==> config.mk <==
export PLATFORM = asap7
export DESIGN_NAME = fccc_apb_cfg_master_flat
export DESIGN_NICKNAME = d
export VERILOG_FILES = /design/src/rtl/fccc_apb_cfg_master_if.sv /design/src/rtl/fccc_apb_cfg_master.sv /design/src/flat_wrapper.sv
export SDC_FILE = /design/constraint.sdc
export NUM_CORES = 1
export LEC_CHECK = 0
export ABC_AREA = 1
export BUFFER_PORTS_ARGS = -buffer_cell BUFx2_ASAP7_75t_R
export CORE_ASPECT_RATIO = 0.6
export CORE_MARGIN = 0.75
export CORE_UTILIZATION = 44
export CORNER = BC
export DETAILED_ROUTE_END_ITERATION = 12
export GPL_TIMING_DRIVEN = 0
export PLACE_DENSITY_LB_ADDON = 0.25
export SETUP_SLACK_MARGIN = 2.0
export SLEW_MARGIN = 20
export SYNTH_ARGS = -nofsm -noshare
export SYNTH_HDL_FRONTEND = slang
export SYNTH_SLANG_ARGS = --single-unit
==> constraint.sdc <==
# times in ps, capacitances in fF
create_clock -name PCLK -period 390 [get_ports PCLK]
set_clock_uncertainty 10 [all_clocks]
set_input_delay 78 -clock PCLK [delete_from_list [all_inputs] [get_ports PCLK]]
set_output_delay 78 -clock PCLK [all_outputs]
set_load 2 [all_outputs]
==> src/rtl/fccc_apb_cfg_master_if.sv <==
// CCC dynamic-configuration APB port plus the PLL reset/lock handshake.
// The master modport is the initiator side; the slave modport is the CCC/PLL side.
interface fccc_apb_cfg_master_if #(
    parameter int ADDR_W = 6,
    parameter int DATA_W = 8
);
    logic              PSEL;
    logic              PENABLE;
    logic              PWRITE;
    logic [ADDR_W-1:0] PADDR;
    logic [DATA_W-1:0] PWDATA;
    logic [DATA_W-1:0] PRDATA;
    logic              BUSY;
    logic              PLL_ARST_N;
    logic              LOCK;

    modport master (
        output PSEL, PENABLE, PWRITE, PADDR, PWDATA, PLL_ARST_N,
        input  PRDATA, BUSY, LOCK
    );

    modport slave (
        input  PSEL, PENABLE, PWRITE, PADDR, PWDATA, PLL_ARST_N,
        output PRDATA, BUSY, LOCK
    );
endinterface

==> src/rtl/fccc_apb_cfg_master.sv <==
// APB initiator for the FCCC dynamic-configuration port with PLL reset/lock commit.
// Optional write readback-verify is enabled by defining FCCC_CFG_READBACK_EN.
//
// state       | meaning
// IDLE        | cmd_ready high, waiting for a command
// SETUP       | APB setup phase (PSEL=1, PENABLE=0)
// ACCESS      | APB access phase, extended while BUSY, bounded by TIMEOUT
// RB_SETUP    | readback setup phase of the just-written address (macro only)
// RB_ACCESS   | readback access phase, data compared to wdata (macro only)
// PLL_RST     | PLL_ARST_N held low for RST_CYCLES
// LOCK_WAIT   | waiting for synchronized LOCK, bounded by TIMEOUT
// RESP        | one-cycle rsp_valid
module fccc_apb_cfg_master #(
    parameter int ADDR_W     = 6,
    parameter int DATA_W     = 8,
    parameter int RST_CYCLES = 16,
    parameter int TIMEOUT    = 65535
) (
    input  logic                  PCLK,
    input  logic                  PRESET_N,
    input  logic                  cmd_valid,
    output logic                  cmd_ready,
    input  logic [1:0]            cmd_op,
    input  logic [ADDR_W-1:0]     cmd_addr,
    input  logic [DATA_W-1:0]     cmd_wdata,
    output logic                  rsp_valid,
    output logic [DATA_W-1:0]     rsp_rdata,
    output logic                  rsp_err,
    output logic                  cfg_locked,
    fccc_apb_cfg_master_if.master ccc
);
    localparam logic [1:0]  OP_WR    = 2'b00;
    localparam logic [1:0]  OP_RD    = 2'b01;
    localparam logic [1:0]  OP_COMMIT = 2'b10;
    localparam logic [15:0] TO_LAST  = 16'(TIMEOUT - 1);
    localparam logic [15:0] RST_LAST = 16'(RST_CYCLES - 1);

    typedef enum logic [2:0] {
        S_IDLE,
        S_SETUP,
        S_ACCESS,
`ifdef FCCC_CFG_READBACK_EN
        S_RB_SETUP,
        S_RB_ACCESS,
`endif
        S_PLL_RST,
        S_LOCK_WAIT,
        S_RESP
    } state_t;

    state_t            r_state;
    logic              r_is_wr;
    logic [15:0]       r_cnt;
    logic              r_psel;
    logic              r_penable;
    logic              r_pwrite;
    logic [ADDR_W-1:0] r_paddr;
    logic [DATA_W-1:0] r_pwdata;
    logic              r_arst_n;
    logic              r_cmd_ready;
    logic              r_rsp_valid;
    logic              r_rsp_err;
    logic [DATA_W-1:0] r_rsp_rdata;
    logic              r_sync1;
    logic              r_sync2;
`ifdef FCCC_CFG_READBACK_EN
    logic [DATA_W-1:0] r_wdata;
`endif

    always_ff @(posedge PCLK or negedge PRESET_N) begin
        if (!PRESET_N) begin
            r_sync1 <= 1'b0;
            r_sync2 <= 1'b0;
        end else begin
            r_sync1 <= ccc.LOCK;
            r_sync2 <= r_sync1;
        end
    end

    always_ff @(posedge PCLK or negedge PRESET_N) begin
        if (!PRESET_N) begin
            r_state     <= S_IDLE;
            r_is_wr     <= 1'b0;
            r_cnt       <= '0;
            r_psel      <= 1'b0;
            r_penable   <= 1'b0;
            r_pwrite    <= 1'b0;
            r_paddr     <= '0;
            r_pwdata    <= '0;
            r_arst_n    <= 1'b1;
            r_cmd_ready <= 1'b1;
            r_rsp_valid <= 1'b0;
            r_rsp_err   <= 1'b0;
            r_rsp_rdata <= '0;
`ifdef FCCC_CFG_READBACK_EN
            r_wdata     <= '0;
`endif
        end else begin
            r_rsp_valid <= 1'b0;
            case (r_state)
                S_IDLE: begin
                    if (cmd_valid) begin
                        r_cmd_ready <= 1'b0;
                        r_cnt       <= '0;
                        r_is_wr     <= (cmd_op == OP_WR);
`ifdef FCCC_CFG_READBACK_EN
                        r_wdata     <= cmd_wdata;
`endif
                        if (cmd_op == OP_WR || cmd_op == OP_RD) begin
                            r_state  <= S_SETUP;
                            r_psel   <= 1'b1;
                            r_pwrite <= (cmd_op == OP_WR);
                            r_paddr  <= cmd_addr;
                            r_pwdata <= (cmd_op == OP_WR) ? cmd_wdata : '0;
                        end else if (cmd_op == OP_COMMIT) begin
                            r_state  <= S_PLL_RST;
                            r_arst_n <= 1'b0;
                        end else begin
                            r_state     <= S_RESP;
                            r_rsp_valid <= 1'b1;
                            r_rsp_err   <= 1'b1;
                            r_rsp_rdata <= '0;
                        end
                    end
                end
                S_SETUP: begin
                    r_penable <= 1'b1;
                    r_state   <= S_ACCESS;
                end
                S_ACCESS: begin
                    if (!ccc.BUSY) begin
`ifdef FCCC_CFG_READBACK_EN
                        if (r_is_wr) begin
                            // Re-address the same register as a read for verification.
                            r_state   <= S_RB_SETUP;
                            r_penable <= 1'b0;
                            r_pwrite  <= 1'b0;
                            r_pwdata  <= '0;
                            r_cnt     <= '0;
                        end else begin
`endif
                            r_state     <= S_RESP;
                            r_rsp_valid <= 1'b1;
                            r_rsp_err   <= 1'b0;
                            r_rsp_rdata <= r_is_wr ? '0 : ccc.PRDATA;
                            r_psel      <= 1'b0;
                            r_penable   <= 1'b0;
                            r_pwrite    <= 1'b0;
                            r_paddr     <= '0;
                            r_pwdata    <= '0;
`ifdef FCCC_CFG_READBACK_EN
                        end
`endif
                    end else if (r_cnt == TO_LAST) begin
                        r_state     <= S_RESP;
                        r_rsp_valid <= 1'b1;
                        r_rsp_err   <= 1'b1;
                        r_rsp_rdata <= '0;
                        r_psel      <= 1'b0;
                        r_penable   <= 1'b0;
                        r_pwrite    <= 1'b0;
                        r_paddr     <= '0;
                        r_pwdata    <= '0;
                    end else begin
                        r_cnt <= r_cnt + 16'd1;
                    end
                end
`ifdef FCCC_CFG_READBACK_EN
                S_RB_SETUP: begin
                    r_penable <= 1'b1;
                    r_state   <= S_RB_ACCESS;
                end
                S_RB_ACCESS: begin
                    if (!ccc.BUSY || r_cnt == TO_LAST) begin
                        r_state     <= S_RESP;
                        r_rsp_valid <= 1'b1;
                        r_rsp_err   <= ccc.BUSY || (ccc.PRDATA != r_wdata);
                        r_rsp_rdata <= ccc.BUSY ? '0 : ccc.PRDATA;
                        r_psel      <= 1'b0;
                        r_penable   <= 1'b0;
                        r_paddr     <= '0;
                    end else begin
                        r_cnt <= r_cnt + 16'd1;
                    end
                end
`endif
                S_PLL_RST: begin
                    if (r_cnt == RST_LAST) begin
                        r_state  <= S_LOCK_WAIT;
                        r_arst_n <= 1'b1;
                        r_cnt    <= '0;
                    end else begin
                        r_cnt <= r_cnt + 16'd1;
                    end
                end
                S_LOCK_WAIT: begin
                    if (r_sync2 || r_cnt == TO_LAST) begin
                        r_state     <= S_RESP;
                        r_rsp_valid <= 1'b1;
                        r_rsp_err   <= !r_sync2;
                        r_rsp_rdata <= '0;
                    end else begin
                        r_cnt <= r_cnt + 16'd1;
                    end
                end
                S_RESP: begin
                    r_state     <= S_IDLE;
                    r_cmd_ready <= 1'b1;
                end
                default: begin
                    r_state     <= S_IDLE;
                    r_cmd_ready <= 1'b1;
                end
            endcase
        end
    end

    assign cmd_ready      = r_cmd_ready;
    assign rsp_valid      = r_rsp_valid;
    assign rsp_err        = r_rsp_err;
    assign rsp_rdata      = r_rsp_rdata;
    assign cfg_locked     = r_sync2 && (r_state != S_PLL_RST) && (r_state != S_LOCK_WAIT);
    assign ccc.PSEL       = r_psel;
    assign ccc.PENABLE    = r_penable;
    assign ccc.PWRITE     = r_pwrite;
    assign ccc.PADDR      = r_paddr;
    assign ccc.PWDATA     = r_pwdata;
    assign ccc.PLL_ARST_N = r_arst_n;
endmodule

==> src/flat_wrapper.sv <==
// flat-port wrapper written by rule: the top's interface ports become plain ports
module fccc_apb_cfg_master_flat 
#(
    parameter int ADDR_W     = 6,
    parameter int DATA_W     = 8,
    parameter int RST_CYCLES = 16,
    parameter int TIMEOUT    = 65535
)
  (PCLK, PRESET_N, cmd_valid, cmd_ready, cmd_op, cmd_addr, cmd_wdata, rsp_valid, rsp_rdata, rsp_err, cfg_locked, ccc_PSEL, ccc_PENABLE, ccc_PWRITE, ccc_PADDR, ccc_PWDATA, ccc_PLL_ARST_N, ccc_PRDATA, ccc_BUSY, ccc_LOCK);
  fccc_apb_cfg_master_if #(.ADDR_W(ADDR_W), .DATA_W(DATA_W)) ccc_i ();
  input  logic PCLK;
  input  logic PRESET_N;
  input  logic cmd_valid;
  output logic cmd_ready;
  input  logic [1:0] cmd_op;
  input  logic [ADDR_W-1:0] cmd_addr;
  input  logic [DATA_W-1:0] cmd_wdata;
  output logic rsp_valid;
  output logic [DATA_W-1:0] rsp_rdata;
  output logic rsp_err;
  output logic cfg_locked;
  output wire logic [$bits(ccc_i.PSEL)-1:0] ccc_PSEL;
  output wire logic [$bits(ccc_i.PENABLE)-1:0] ccc_PENABLE;
  output wire logic [$bits(ccc_i.PWRITE)-1:0] ccc_PWRITE;
  output wire logic [$bits(ccc_i.PADDR)-1:0] ccc_PADDR;
  output wire logic [$bits(ccc_i.PWDATA)-1:0] ccc_PWDATA;
  output wire logic [$bits(ccc_i.PLL_ARST_N)-1:0] ccc_PLL_ARST_N;
  input wire logic [$bits(ccc_i.PRDATA)-1:0] ccc_PRDATA;
  input wire logic [$bits(ccc_i.BUSY)-1:0] ccc_BUSY;
  input wire logic [$bits(ccc_i.LOCK)-1:0] ccc_LOCK;
  assign ccc_PSEL = ccc_i.PSEL;
  assign ccc_PENABLE = ccc_i.PENABLE;
  assign ccc_PWRITE = ccc_i.PWRITE;
  assign ccc_PADDR = ccc_i.PADDR;
  assign ccc_PWDATA = ccc_i.PWDATA;
  assign ccc_PLL_ARST_N = ccc_i.PLL_ARST_N;
  assign ccc_i.PRDATA = ccc_PRDATA;
  assign ccc_i.BUSY = ccc_BUSY;
  assign ccc_i.LOCK = ccc_LOCK;
  fccc_apb_cfg_master #(.ADDR_W(ADDR_W), .DATA_W(DATA_W), .RST_CYCLES(RST_CYCLES), .TIMEOUT(TIMEOUT)) u_core (.PCLK(PCLK), .PRESET_N(PRESET_N), .cmd_valid(cmd_valid), .cmd_ready(cmd_ready), .cmd_op(cmd_op), .cmd_addr(cmd_addr), .cmd_wdata(cmd_wdata), .rsp_valid(rsp_valid), .rsp_rdata(rsp_rdata), .rsp_err(rsp_err), .cfg_locked(cfg_locked), .ccc(ccc_i));
endmodule
After elaboration in Yosys (flattened, before gate mapping)
Cells that the tools add are included.
- bits in registers: 51
- input bits: 29
- output and inout bits: 30
- logic and storage cells: 121
- add/sub/neg operators: 1
- eq/ne operators: 21
- mux-type cells: 62
- bitwise gates (word level): 1
- reduce and logical (&&, ||, !) cells: 21
- operators with widths (cell ; count):
    8-bit two-way mux ; 11
    16-bit two-way mux ; 5
    16-bit case mux with 4 select lines ; 1
    6-bit two-way mux ; 4
    8-bit case mux with 3 select lines ; 1
    1-bit two-way mux ; 23
    3-bit two-way mux ; 7
    16-bit by 1-bit adder with 16-bit output (second input constant) ; 1
    16-bit equality test (second input constant) ; 1
    16-bit by 4-bit equality test with 1-bit output (second input constant) ; 1
    8-bit case mux with 2 select lines ; 1
    3-bit case mux with 5 select lines ; 1
    2-bit inequality test (second input constant) ; 6
    6-bit case mux with 2 select lines ; 1
    1-bit case mux with 2 select lines ; 5
    5-bit AND reduction ; 2
    2-bit by 1-bit inequality test with 1-bit output (second input constant) ; 4
    4-bit AND reduction ; 2
    3-bit by 2-bit equality test with 1-bit output (second input constant) ; 2
    3-bit by 2-bit inequality test with 1-bit output (second input constant) ; 2
    1-bit case mux with 3 select lines ; 2
    2-bit AND reduction ; 3
    6-bit AND reduction ; 1
    2-bit nonzero test ; 3
    other kinds (14) ; 16

Longest topological paths before layout
Gate-level depths: netlist of the first run.
- word-level depth: 5
- gate-level depth with buffers: 10
- gate-level depth less buffers: 10

Worst setup path after synthesis of the first run
No wires, ideal clock.
- kind: input port to flip-flop
- from: input port cmd_valid
- to: register u_core.r_cnt[10]
- setup time: 5.6 ps
- arrival time: 206.0 ps
- data required time: 374.4 ps
- path slack: 168.4 ps
- stages on the path: 6
- path buffers: 1
- cells stage by stage: OR4x1 > NAND2x2 > NOR3x2 > BUFx6f > NAND2x1 > NAND2x1
- longest elaborated chain between the ends: 2
- RTL lines (what ; RTL line ; source):
    start, declared ; flat_wrapper.sv:13 ; input logic cmd_valid;
    2-bit inequality test (no line) ; - ;
    5-bit AND reduction (no line) ; - ;
    end signal, assigned ; fccc_apb_cfg_master.sv:165 ; r_cnt <= r_cnt + 16'd1;
    end signal, assigned ; fccc_apb_cfg_master.sv:193 ; r_cnt <= r_cnt + 16'd1;
    end signal, assigned ; fccc_apb_cfg_master.sv:203 ; r_cnt <= r_cnt + 16'd1;
    end, declared ; fccc_apb_cfg_master.sv:53 ; logic [15:0] r_cnt;
Every way passes these cells.
A chain may end at the register's enable or synchronous reset.

Worst setup path in the final report of the first run
- from: register u_core.r_state[1]
- to: output port cfg_locked
- longest elaborated chain between the ends: 3
- elaborated cells between the ends (all ways): 4
- classes of those cells: eq/ne: 2; reduce/logical: 2
- RTL lines (what ; RTL line ; source):
    start, declared ; fccc_apb_cfg_master.sv:51 ; state_t r_state;
    start signal, assigned ; fccc_apb_cfg_master.sv:82 ; r_state <= S_IDLE;
    start signal, assigned ; fccc_apb_cfg_master.sv:110 ; r_state <= S_SETUP;
    start signal, assigned ; fccc_apb_cfg_master.sv:116 ; r_state <= S_PLL_RST;
    3-bit by 2-bit inequality test with 1-bit output ; fccc_apb_cfg_master.sv:222 ; assign cfg_locked = r_sync2 && (r_state != S_PLL_RST) && (r_state != S_LOCK_WAIT);
    1-bit logical AND ; fccc_apb_cfg_master.sv:222 ;
    1-bit logical AND (*) ; fccc_apb_cfg_master.sv:222 ;
    end, declared ; flat_wrapper.sv:21 ; output logic cfg_locked;
Mark *: on every way between the ends. The rest lies on a longest branch, timed or not.

==> results_dict.tcl, run 1 <==
set metrics [dict create \
    grt_first_pass_wirelength_mm 1.35 \
    cp.arrival_ps 205 \
    sequentialPowerShare_pct 33.7 \
    p_sw_share_pct 45.8 \
    clock_latency_ps 46 \
    ys_ff_latch 51 \
    netlist_area_um2 45.4 \
    drv_slew 0 \
    dp_hpwl_um 639 \
    relSlewSlack_pct 41.8 \
    hp-class "in -> reg" \
    power_leakage_uw 0.0256 \
    final_cell_area_um2 54.4 \
    die_y_um 9.37 \
    start_util_pct 46.0 \
    mostFrequentLayoutCells "INVx1 (64), NAND2x1 (63), BUFx2 (61), DFFASRHQNx1 (51), TIEHIx1 (51)" \
    drc 0 \
    p_comb_share_pct 52.2 \
    maxCapViolations 0 \
    diodes 0 \
    first_pass_iters 2 \
    num-fill-cells 559 \
    clock_power_share_pct 14.1 \
    num_io_pins 59 \
    antenna_left 0 \
    ctsHoldBuffers 0 \
    rows 28 \
    clk_pin_slew_ps 25 \
    hold_viol_final 0 \
    numPortBuffers 58 \
    cts_tree "built" \
    crit_fanout 4 \
    cts_resized 0 \
    power.density_mw_per_mm2 16000 \
    required_ps 302 \
    die_w_um 14.6 \
    netlist_instances 337 \
    fin_crit_ps 293 \
    syn2layout_area_growth_pct 19.8 \
    grt_max_degree 52 \
    hold_ws_ps 18.2 \
    finalPower_uw 868 \
    wirelength_um 824 \
    run_status "finished, final reports clean" \
    grt_overflow_total 0 \
    htree_levels 2 \
    setup_viol 0 \
    dieArea_um2 137 \
    worstSetupStartpointType "register" \
    critical_path_class "reg -> out" \
    initialDrtViolationCount 54 \
    fin_nets 481 \
    ys.flop_type "DFFASRHQNx1" \
    power.switching_uw 398 \
    cts.sink_count 51 \
    worstMarginPinSlew_ps 186 \
    drive_gt1_share_pct 23.4 \
    timing.fmax_mhz 3420 \
    vias 3102 \
    p_int_uw 471 \
    synthArstFlopShare_pct 100 \
    cts.path.max_buffers 2 \
    yosys_warnings 1 \
    rsz0062_at_grt "false" \
    ys_seq_area_share_pct 42.6 \
    core_um2 98.8 \
    post-route-period-util_pct 75.0 \
    wl_per_cell_um 1.62 \
    layout_commonest_cell "INVx1" \
    vdd_drop_max_uv 4210 \
    viasPerCell 6.09 \
    avgSynthCellArea_um2 0.135 \
    fin_setup_tns_ps 0 \
    cts_made_buffers 5 \
    clockRootBuffer "BUFx4" \
    place_congestion 0.562 \
    grtUsageTotal_pct 7.73 \
    endpoint_kind "output pin" \
    ys_types 27 \
    placed_area_um2 53.5 \
    cts_setup_buffers 0 \
    grt_pass1_vias 2877 \
]
[cells by family after synthesis]
| group | share of synthesized area, % |
|---|---|
| compound gates | 16.9 |
| flops | 42.6 |
| xor+xnor | 4.24 |
| simple gates | 27.6 |
| buf+inv | 8.57 |
| other cells | 0.0963 |
[cells in the mapped netlist (2+ instances only)]
cell	count	area, µm²
AND2x2	7	0.612
AND3x1	10	0.875
AO21x1	4	0.350
AO22x1	16	2.10
AOI21x1	7	0.816
BUFx2	3	0.219
BUFx6f	3	0.437
DFFASRHQNx1	51	19.3
INVx1	64	2.80
INVx2	4	0.233
NAND2x1	63	5.51
NAND2x2	3	0.437
NAND3x1	3	0.481
NOR2x1	40	3.50
NOR2x2	4	0.583
OAI21x1	33	3.85
OAI22x1	2	0.292
XOR2x2	11	1.76
[per-stage QoR]
stage,setup WS (ps),util (%),cells
floorplan,168,-,387
global placement,137,54.1,501
detailed placement,137,54.1,501
CTS,96.9,55.1,509
global route,87.7,55.1,509
finish,97.4,55.1,509
[routing by layer]
metal	part of all wire (%)	track usage, %	up-vias	wire length (µm)
M1	-	-	1211	-
M2	45	20.3	1689	374
M5	2.7	1.93	0	22
M6	0	0	0	0
M4	8.7	2.76	40	72
M3	43	13.2	162	354
M7	0	0	-	0
[registers in the layout, summed over array words and instances, names as in the netlist]
register	flops
u_core.r_cnt	16
u_core.ccc.PWDATA	8
u_core.rsp_rdata	8
u_core.ccc.PADDR	6
u_core.r_state	3
u_core.ccc.PENABLE	1
u_core.ccc.PLL_ARST_N	1
u_core.ccc.PSEL	1
u_core.ccc.PWRITE	1
u_core.cmd_ready	1
u_core.r_is_wr	1
u_core.r_sync1	1
u_core.r_sync2	1
u_core.rsp_err	1
u_core.rsp_valid	1
[final timing paths]
| path | from | to | slack, ps | cells after the start |
|---|---|---|---|---|
| worst min register to register | u_core.r_sync1$_DFF_PN0_ | u_core.r_sync2$_DFF_PN0_ | 24 | 1 |
| min in group asynchronous | PRESET_N | u_core.rsp_rdata[6]$_DFFE_PN0P_ | 46 | 1 |
| max in group asynchronous | PRESET_N | u_core.ccc.PLL_ARST_N$_DFFE_PN1P_ | 239 | 1 |
| worst max-delay path | u_core.r_state[1]$_DFFE_PN0P_ | cfg_locked | 97 | 5 |
| worst min-delay path | ccc_LOCK | u_core.r_sync1$_DFF_PN0_ | 18 | 1 |
| worst max register to register | u_core.r_cnt[0]$_DFFE_PN0P_ | u_core.r_cnt[12]$_DFFE_PN0P_ | 146 | 10 |
[layout make-up]
class | count | area [µm²] | share of cell area, %
tie | 51 | 2.23 | 4.10
tap | 56 | 1.63 | 3.00
sequential | 51 | 19.3 | 35.5
multi-input combinational | 209 | 22.2 | 40.7
clock buffer | 6 | 0.744 | 1.37
clock inverter | 2 | 0.204 | 0.375
inverter | 68 | 3.03 | 5.57
buffer | 8 | 0.860 | 1.58
timing repair buffer | 58 | 4.23 | 7.77
[power by group through the flow]
stage / clock network [µW] / registers (µW) / logic [µW]
global placement: 0 / 298 / 451
CTS: 125 / 293 / 455
global route: 130 / 297 / 475
detailed placement: 0 / 298 / 454
finish: 122 / 293 / 453
floorplan: 0 / 294 / 343
[critical path, stage by stage, from the launching register on]
cell	delay, ps
DFFASRHQNx1	57
NAND2x1	28
NOR2x1	18
INVx1	18
AND3x1	21
BUFx2	16
Power figures use the tool's default switching activity.
==> run 2: changes to the inputs <==
Clock period 390 ps to 300 ps, I/O delays scaled along.
==> results_dict.tcl, run 2 (synthesized netlist as in run 1, its figures left out) <==
set metrics [dict create \
    cts_setup_buffers 0 \
    setup_viol 0 \
    multiInputGateArea_um2 22.2 \
    r2r_end "u_core.r_cnt[12]$_DFFE_PN0P_" \
    grtUsageTotal_pct 7.73 \
    m3_length_um 356 \
    setup_ws_ps 25.1 \
    clock_power_share_pct 14.1 \
    power_leakage_uw 0.0256 \
    dp_hpwl_um 639 \
    wl_m4_um 69 \
    viasPerCell 6.10 \
    cts_resized 0 \
    hp-class "in -> reg" \
    drc 0 \
    diodes 0 \
    largest_reg_flops 16 \
    dieArea_um2 137 \
    cts_made_buffers 5 \
    grt_first_pass_wirelength_mm 1.35 \
    wirelength_um 824 \
    syn2layout_area_growth_pct 20.0 \
    vias 3112 \
    cp.arrival_ps 205 \
    clock_latency_ps 46 \
    drv_slew 0 \
    holdPathEnd "u_core.r_sync1$_DFF_PN0_" \
    run_status "finished, final reports clean" \
    numPortBuffers 58 \
    cts_tree "built" \
    grt_pass1_vias 2877 \
    hold_path.startpoint "ccc_LOCK" \
    sequentialPowerShare_pct 33.7 \
    die_y_um 9.37 \
    maxCapViolations 0 \
    slowest_stage "DFFASRHQNx1" \
    hold_depth 2 \
    drive_gt1_share_pct 23.6 \
    cts.sink_count 51 \
    clk_pin_slew_ps 25 \
    wl_per_cell_um 1.62 \
    fin_crit_ps 275 \
    mostFrequentLayoutCells "INVx1 (64), NAND2x1 (63), BUFx2 (62), DFFASRHQNx1 (51), TIEHIx1 (51)" \
    required_ps 230 \
    rows 28 \
    vdd_drop_max_uv 5470 \
    first_pass_iters 2 \
    drt-m2-wl_um 375 \
    crit_fanout 4 \
    worstRegToRegCells 10 \
    initialDrtViolationCount 58 \
    worstSetupStartpointType "register" \
    hold_viol_final 0 \
    dpl_worst_slack_ps 61.8 \
    endpoint_kind "output pin" \
    layout_commonest_cell "INVx1" \
    antenna_left 0 \
    critical_path_class "reg -> out" \
    fin_nets 482 \
    cp_cell_sequence "NAND2x1 > NOR2x1 > INVx1 > AND3x1 > BUFx2" \
    num_io_pins 59 \
    relSlewSlack_pct 41.9 \
    power.density_mw_per_mm2 20700 \
    ff_latch_area_um2 19.3 \
    power.switching_uw 517 \
    critPathMaxStageDelay_ps 58 \
    p_sw_share_pct 45.8 \
    fin_setup_tns_ps 0 \
    p_comb_share_pct 52.2 \
    core_um2 98.8 \
    worstMarginPinSlew_ps 186 \
    grt_overflow_total 0 \
    num-fill-cells 559 \
    cts.path.max_buffers 2 \
    grt_max_degree 52 \
    post-route-period-util_pct 91.6 \
    clockRootBuffer "BUFx4" \
    p_int_uw 612 \
    die_w_um 14.6 \
    regMostFlops "u_core.r_cnt" \
    rsz0062_at_grt "false" \
    place_congestion 0.562 \
    rr_startpoint "u_core.r_cnt[0]$_DFFE_PN0P_" \
    start_util_pct 46.0 \
    timing.fmax_mhz 3640 \
    htree_levels 2 \
    finalPower_uw 1130 \
    reg2reg_slack_ps 56 \
]
-- run 2: cell types whose count changed in the layout (fill, tap and decap cells not counted), sizes merged --
cell	delta
BUF	+1
-- run 2: layout make-up --
type | instances | share of cell area [%]
sequential | 51 | 35.5
timing repair buffer | 59 | 7.89
tie | 51 | 4.09
clock inverter | 2 | 0.375
buffer | 8 | 1.58
clock buffer | 6 | 1.36
inverter | 68 | 5.56
tap | 56 | 3.00
multi-input combinational | 209 | 40.7
-- run 2: stage by stage --
| stage | cell area [µm²] | hold slack (ps) | std cells | utilization, % |
|---|---|---|---|---|
| floorplan | 47.6 | 20.8 | 387 | - |
| global placement | 53.5 | 21.0 | 501 | 54.1 |
| detailed placement | 53.5 | 21.1 | 501 | 54.1 |
| CTS | 54.4 | 0.954 | 509 | 55.1 |
| global route | 54.5 | 11.1 | 510 | 55.2 |
| finish | 54.5 | 12.6 | 510 | 55.2 |
-- run 2: repair_timing --
action | in CTS | in global routing
hold buffers | 0 | 1
hold endpoints to repair | 0 | 1
setup endpoints to repair | 0 | 0
-- run 2: how the worst max path moves through the flow --
stage | startpoint | endpoint | slack, ps | cells after the start
floorplan | u_core.r_cnt[0]$_DFFE_PN0P_ | u_core.r_cnt[13]$_DFFE_PN0P_ | 80 | 10
global placement | u_core.r_cnt[0]$_DFFE_PN0P_ | u_core.r_cnt[10]$_DFFE_PN0P_ | 63 | 10
detailed placement | u_core.r_cnt[0]$_DFFE_PN0P_ | u_core.r_cnt[9]$_DFFE_PN0P_ | 62 | 10
CTS | u_core.r_state[1]$_DFFE_PN0P_ | cfg_locked | 25 | 5
global route | u_core.r_state[1]$_DFFE_PN0P_ | cfg_locked | 16 | 5
finish | u_core.r_state[1]$_DFFE_PN0P_ | cfg_locked | 25 | 5
-- run 2: power by group through the flow --
stage / Combinational, µW / Clock (µW) / Sequential, µW
finish: 589 / 159 / 381
global route: 618 / 169 / 386
CTS: 592 / 163 / 381
detailed placement: 591 / 0 / 387
global placement: 586 / 0 / 388
floorplan: 446 / 0 / 382
-- run 2: worst max-delay path, delay by kind of cell, from the launching register on --
kind	cells	cell delay, ps
simple gates	3	67
flops	1	58
buf+inv	2	34
-- run 2: layer usage --
metal	track usage, %	vias up	share of wire, %
M7	0	-	0
M6	0	0	0
M5	1.93	0	2.7
M4	2.76	38	8.4
M3	13.2	154	43
M2	20.3	1707	46
M1	-	1213	-
==> run 3: changes to the inputs <==
Settings changed: CORE_UTILIZATION 44 to 57.
Clock period 300 ps to 280 ps, I/O delays scaled along.
==> results_dict.tcl, run 3 (synthesized netlist as in run 1, its figures left out) <==
set metrics [dict create \
    run_status "finished, final reports clean" \
    start_util_pct 58.5 \
    hp-class "in -> reg" \
    cts_setup_buffers 0 \
    power.density_mw_per_mm2 21600 \
    post-route-util_pct 69.5 \
    vias 3119 \
    stdcell_count 502 \
    drc 0 \
    drive_gt1_share_pct 23.2 \
    fin_setup_tns_ps 0 \
    cts_resized 0 \
    setup_viol 0 \
    numPortBuffers 58 \
    initialDrtViolationCount 45 \
    critical_path_class "reg -> out" \
    finalPower_uw 1160 \
    ctsHoldBuffers 1 \
    endpoint_kind "output pin" \
    post-place-cells 495 \
    diodes 0 \
    wl_per_cell_um 1.59 \
    worstMarginPinSlew_ps 176 \
    fin_nets 482 \
    grtUsageTotal_pct 9.78 \
    required_ps 214 \
    cts.sink_count 51 \
    crit_fanout 4 \
    fin_crit_ps 269 \
    worstSetupStartpointType "register" \
    clock_latency_ps 44 \
    htree_levels 2 \
    cts.path.max_buffers 2 \
    maxCapViolations 0 \
    relSlewSlack_pct 44.9 \
    hold_viol_final 0 \
    cts_tree "built" \
    cp.arrival_ps 203 \
    cts_made_buffers 5 \
    clk_pin_slew_ps 20 \
    placed_area_um2 53.3 \
    first_pass_iters 4 \
    post-route-period-util_pct 96.2 \
    reg2reg_slack_ps 38 \
    viasPerCell 6.21 \
    syn2layout_area_growth_pct 18.8 \
    final_cell_area_um2 54.0 \
    grt_max_degree 52 \
    timing.fmax_mhz 3710 \
    num_io_pins 59 \
    grt_first_pass_wirelength_mm 1.34 \
    regMostFlops "u_core.r_cnt" \
    antenna_left 0 \
    grt_overflow_total 0 \
    vdd_drop_max_uv 4980 \
    place_congestion 0.578 \
    rsz0062_at_grt "false" \
    clockRootBuffer "BUFx4" \
    largest_reg_flops 16 \
    die_w_um 13.0 \
    core_um2 77.6 \
    wirelength_um 799 \
    dp_hpwl_um 628 \
    power_leakage_uw 0.0253 \
    drv_slew 0 \
    grt_pass1_vias 3047 \
    die_y_um 8.42 \
    rows 25 \
    dieArea_um2 110 \
    layout_commonest_cell "INVx1" \
    mostFrequentLayoutCells "INVx1 (64), NAND2x1 (63), BUFx2 (63), DFFASRHQNx1 (51), TIEHIx1 (51)" \
]
-- run 3: area by class of cell --
cell class	instances	area, µm²
multi-input cells	209	22.2
clock buffers	6	0.583
well taps	50	1.46
flip-flops and latches	51	19.3
fillers	411	23.7
tie cells	51	2.23
inverters	68	3.03
plain buffers	8	0.860
repair buffers	59	4.30
-- run 3: metrics by stage --
stage               setup slack (ps)  hold WS [ps]
floorplan                       60.3          20.2
global placement                45.7          21.0
detailed placement              42.7          21.5
CTS                             11.4          11.2
global route                    3.82          9.85
finish                          10.7          12.1
-- run 3: path summary, 6_finish.rpt --
| path | from | endpoint | cells past startpoint |
|---|---|---|---|
| setup / recovery | u_core.r_state[1]$_DFFE_PN0P_ | cfg_locked | 5 |
| hold / removal | ccc_LOCK | u_core.r_sync1$_DFF_PN0_ | 2 |
| setup reg to reg | u_core.r_cnt[0]$_DFFE_PN0P_ | u_core.r_cnt[10]$_DFFE_PN0P_ | 10 |
| hold reg to reg | u_core.r_sync1$_DFF_PN0_ | u_core.r_sync2$_DFF_PN0_ | 1 |
| max in group asynchronous | PRESET_N | u_core.cmd_ready$_DFFE_PN1P_ | 1 |
| min in group asynchronous | PRESET_N | u_core.r_cnt[13]$_DFFE_PN0P_ | 1 |
-- run 3: critical path, stage by stage, from the launching register on --
cell         delay [ps]
DFFASRHQNx1          57
NAND2x1              28
NOR2x1               19
INVx1                19
AND3x1               20
BUFx2                16
-- run 3: where the power goes --
group / total [µW] / switching (µW) / internal [µW] / leakage [µW]
sequential: 410 / 56.8 / 353 / 0.00545
combinational: 625 / 396 / 230 / 0.0194
clock: 128 / 80.5 / 47.9 / 0.000424
-- run 3: per-layer routing --
metal	vias up	global-route usage, %	wire length (µm)
M7	-	0	0
M6	0	0	0
M5	0	2.98	31
M4	47	2.96	67
M3	189	18.2	362
M2	1672	23.9	337
M1	1211	-	-
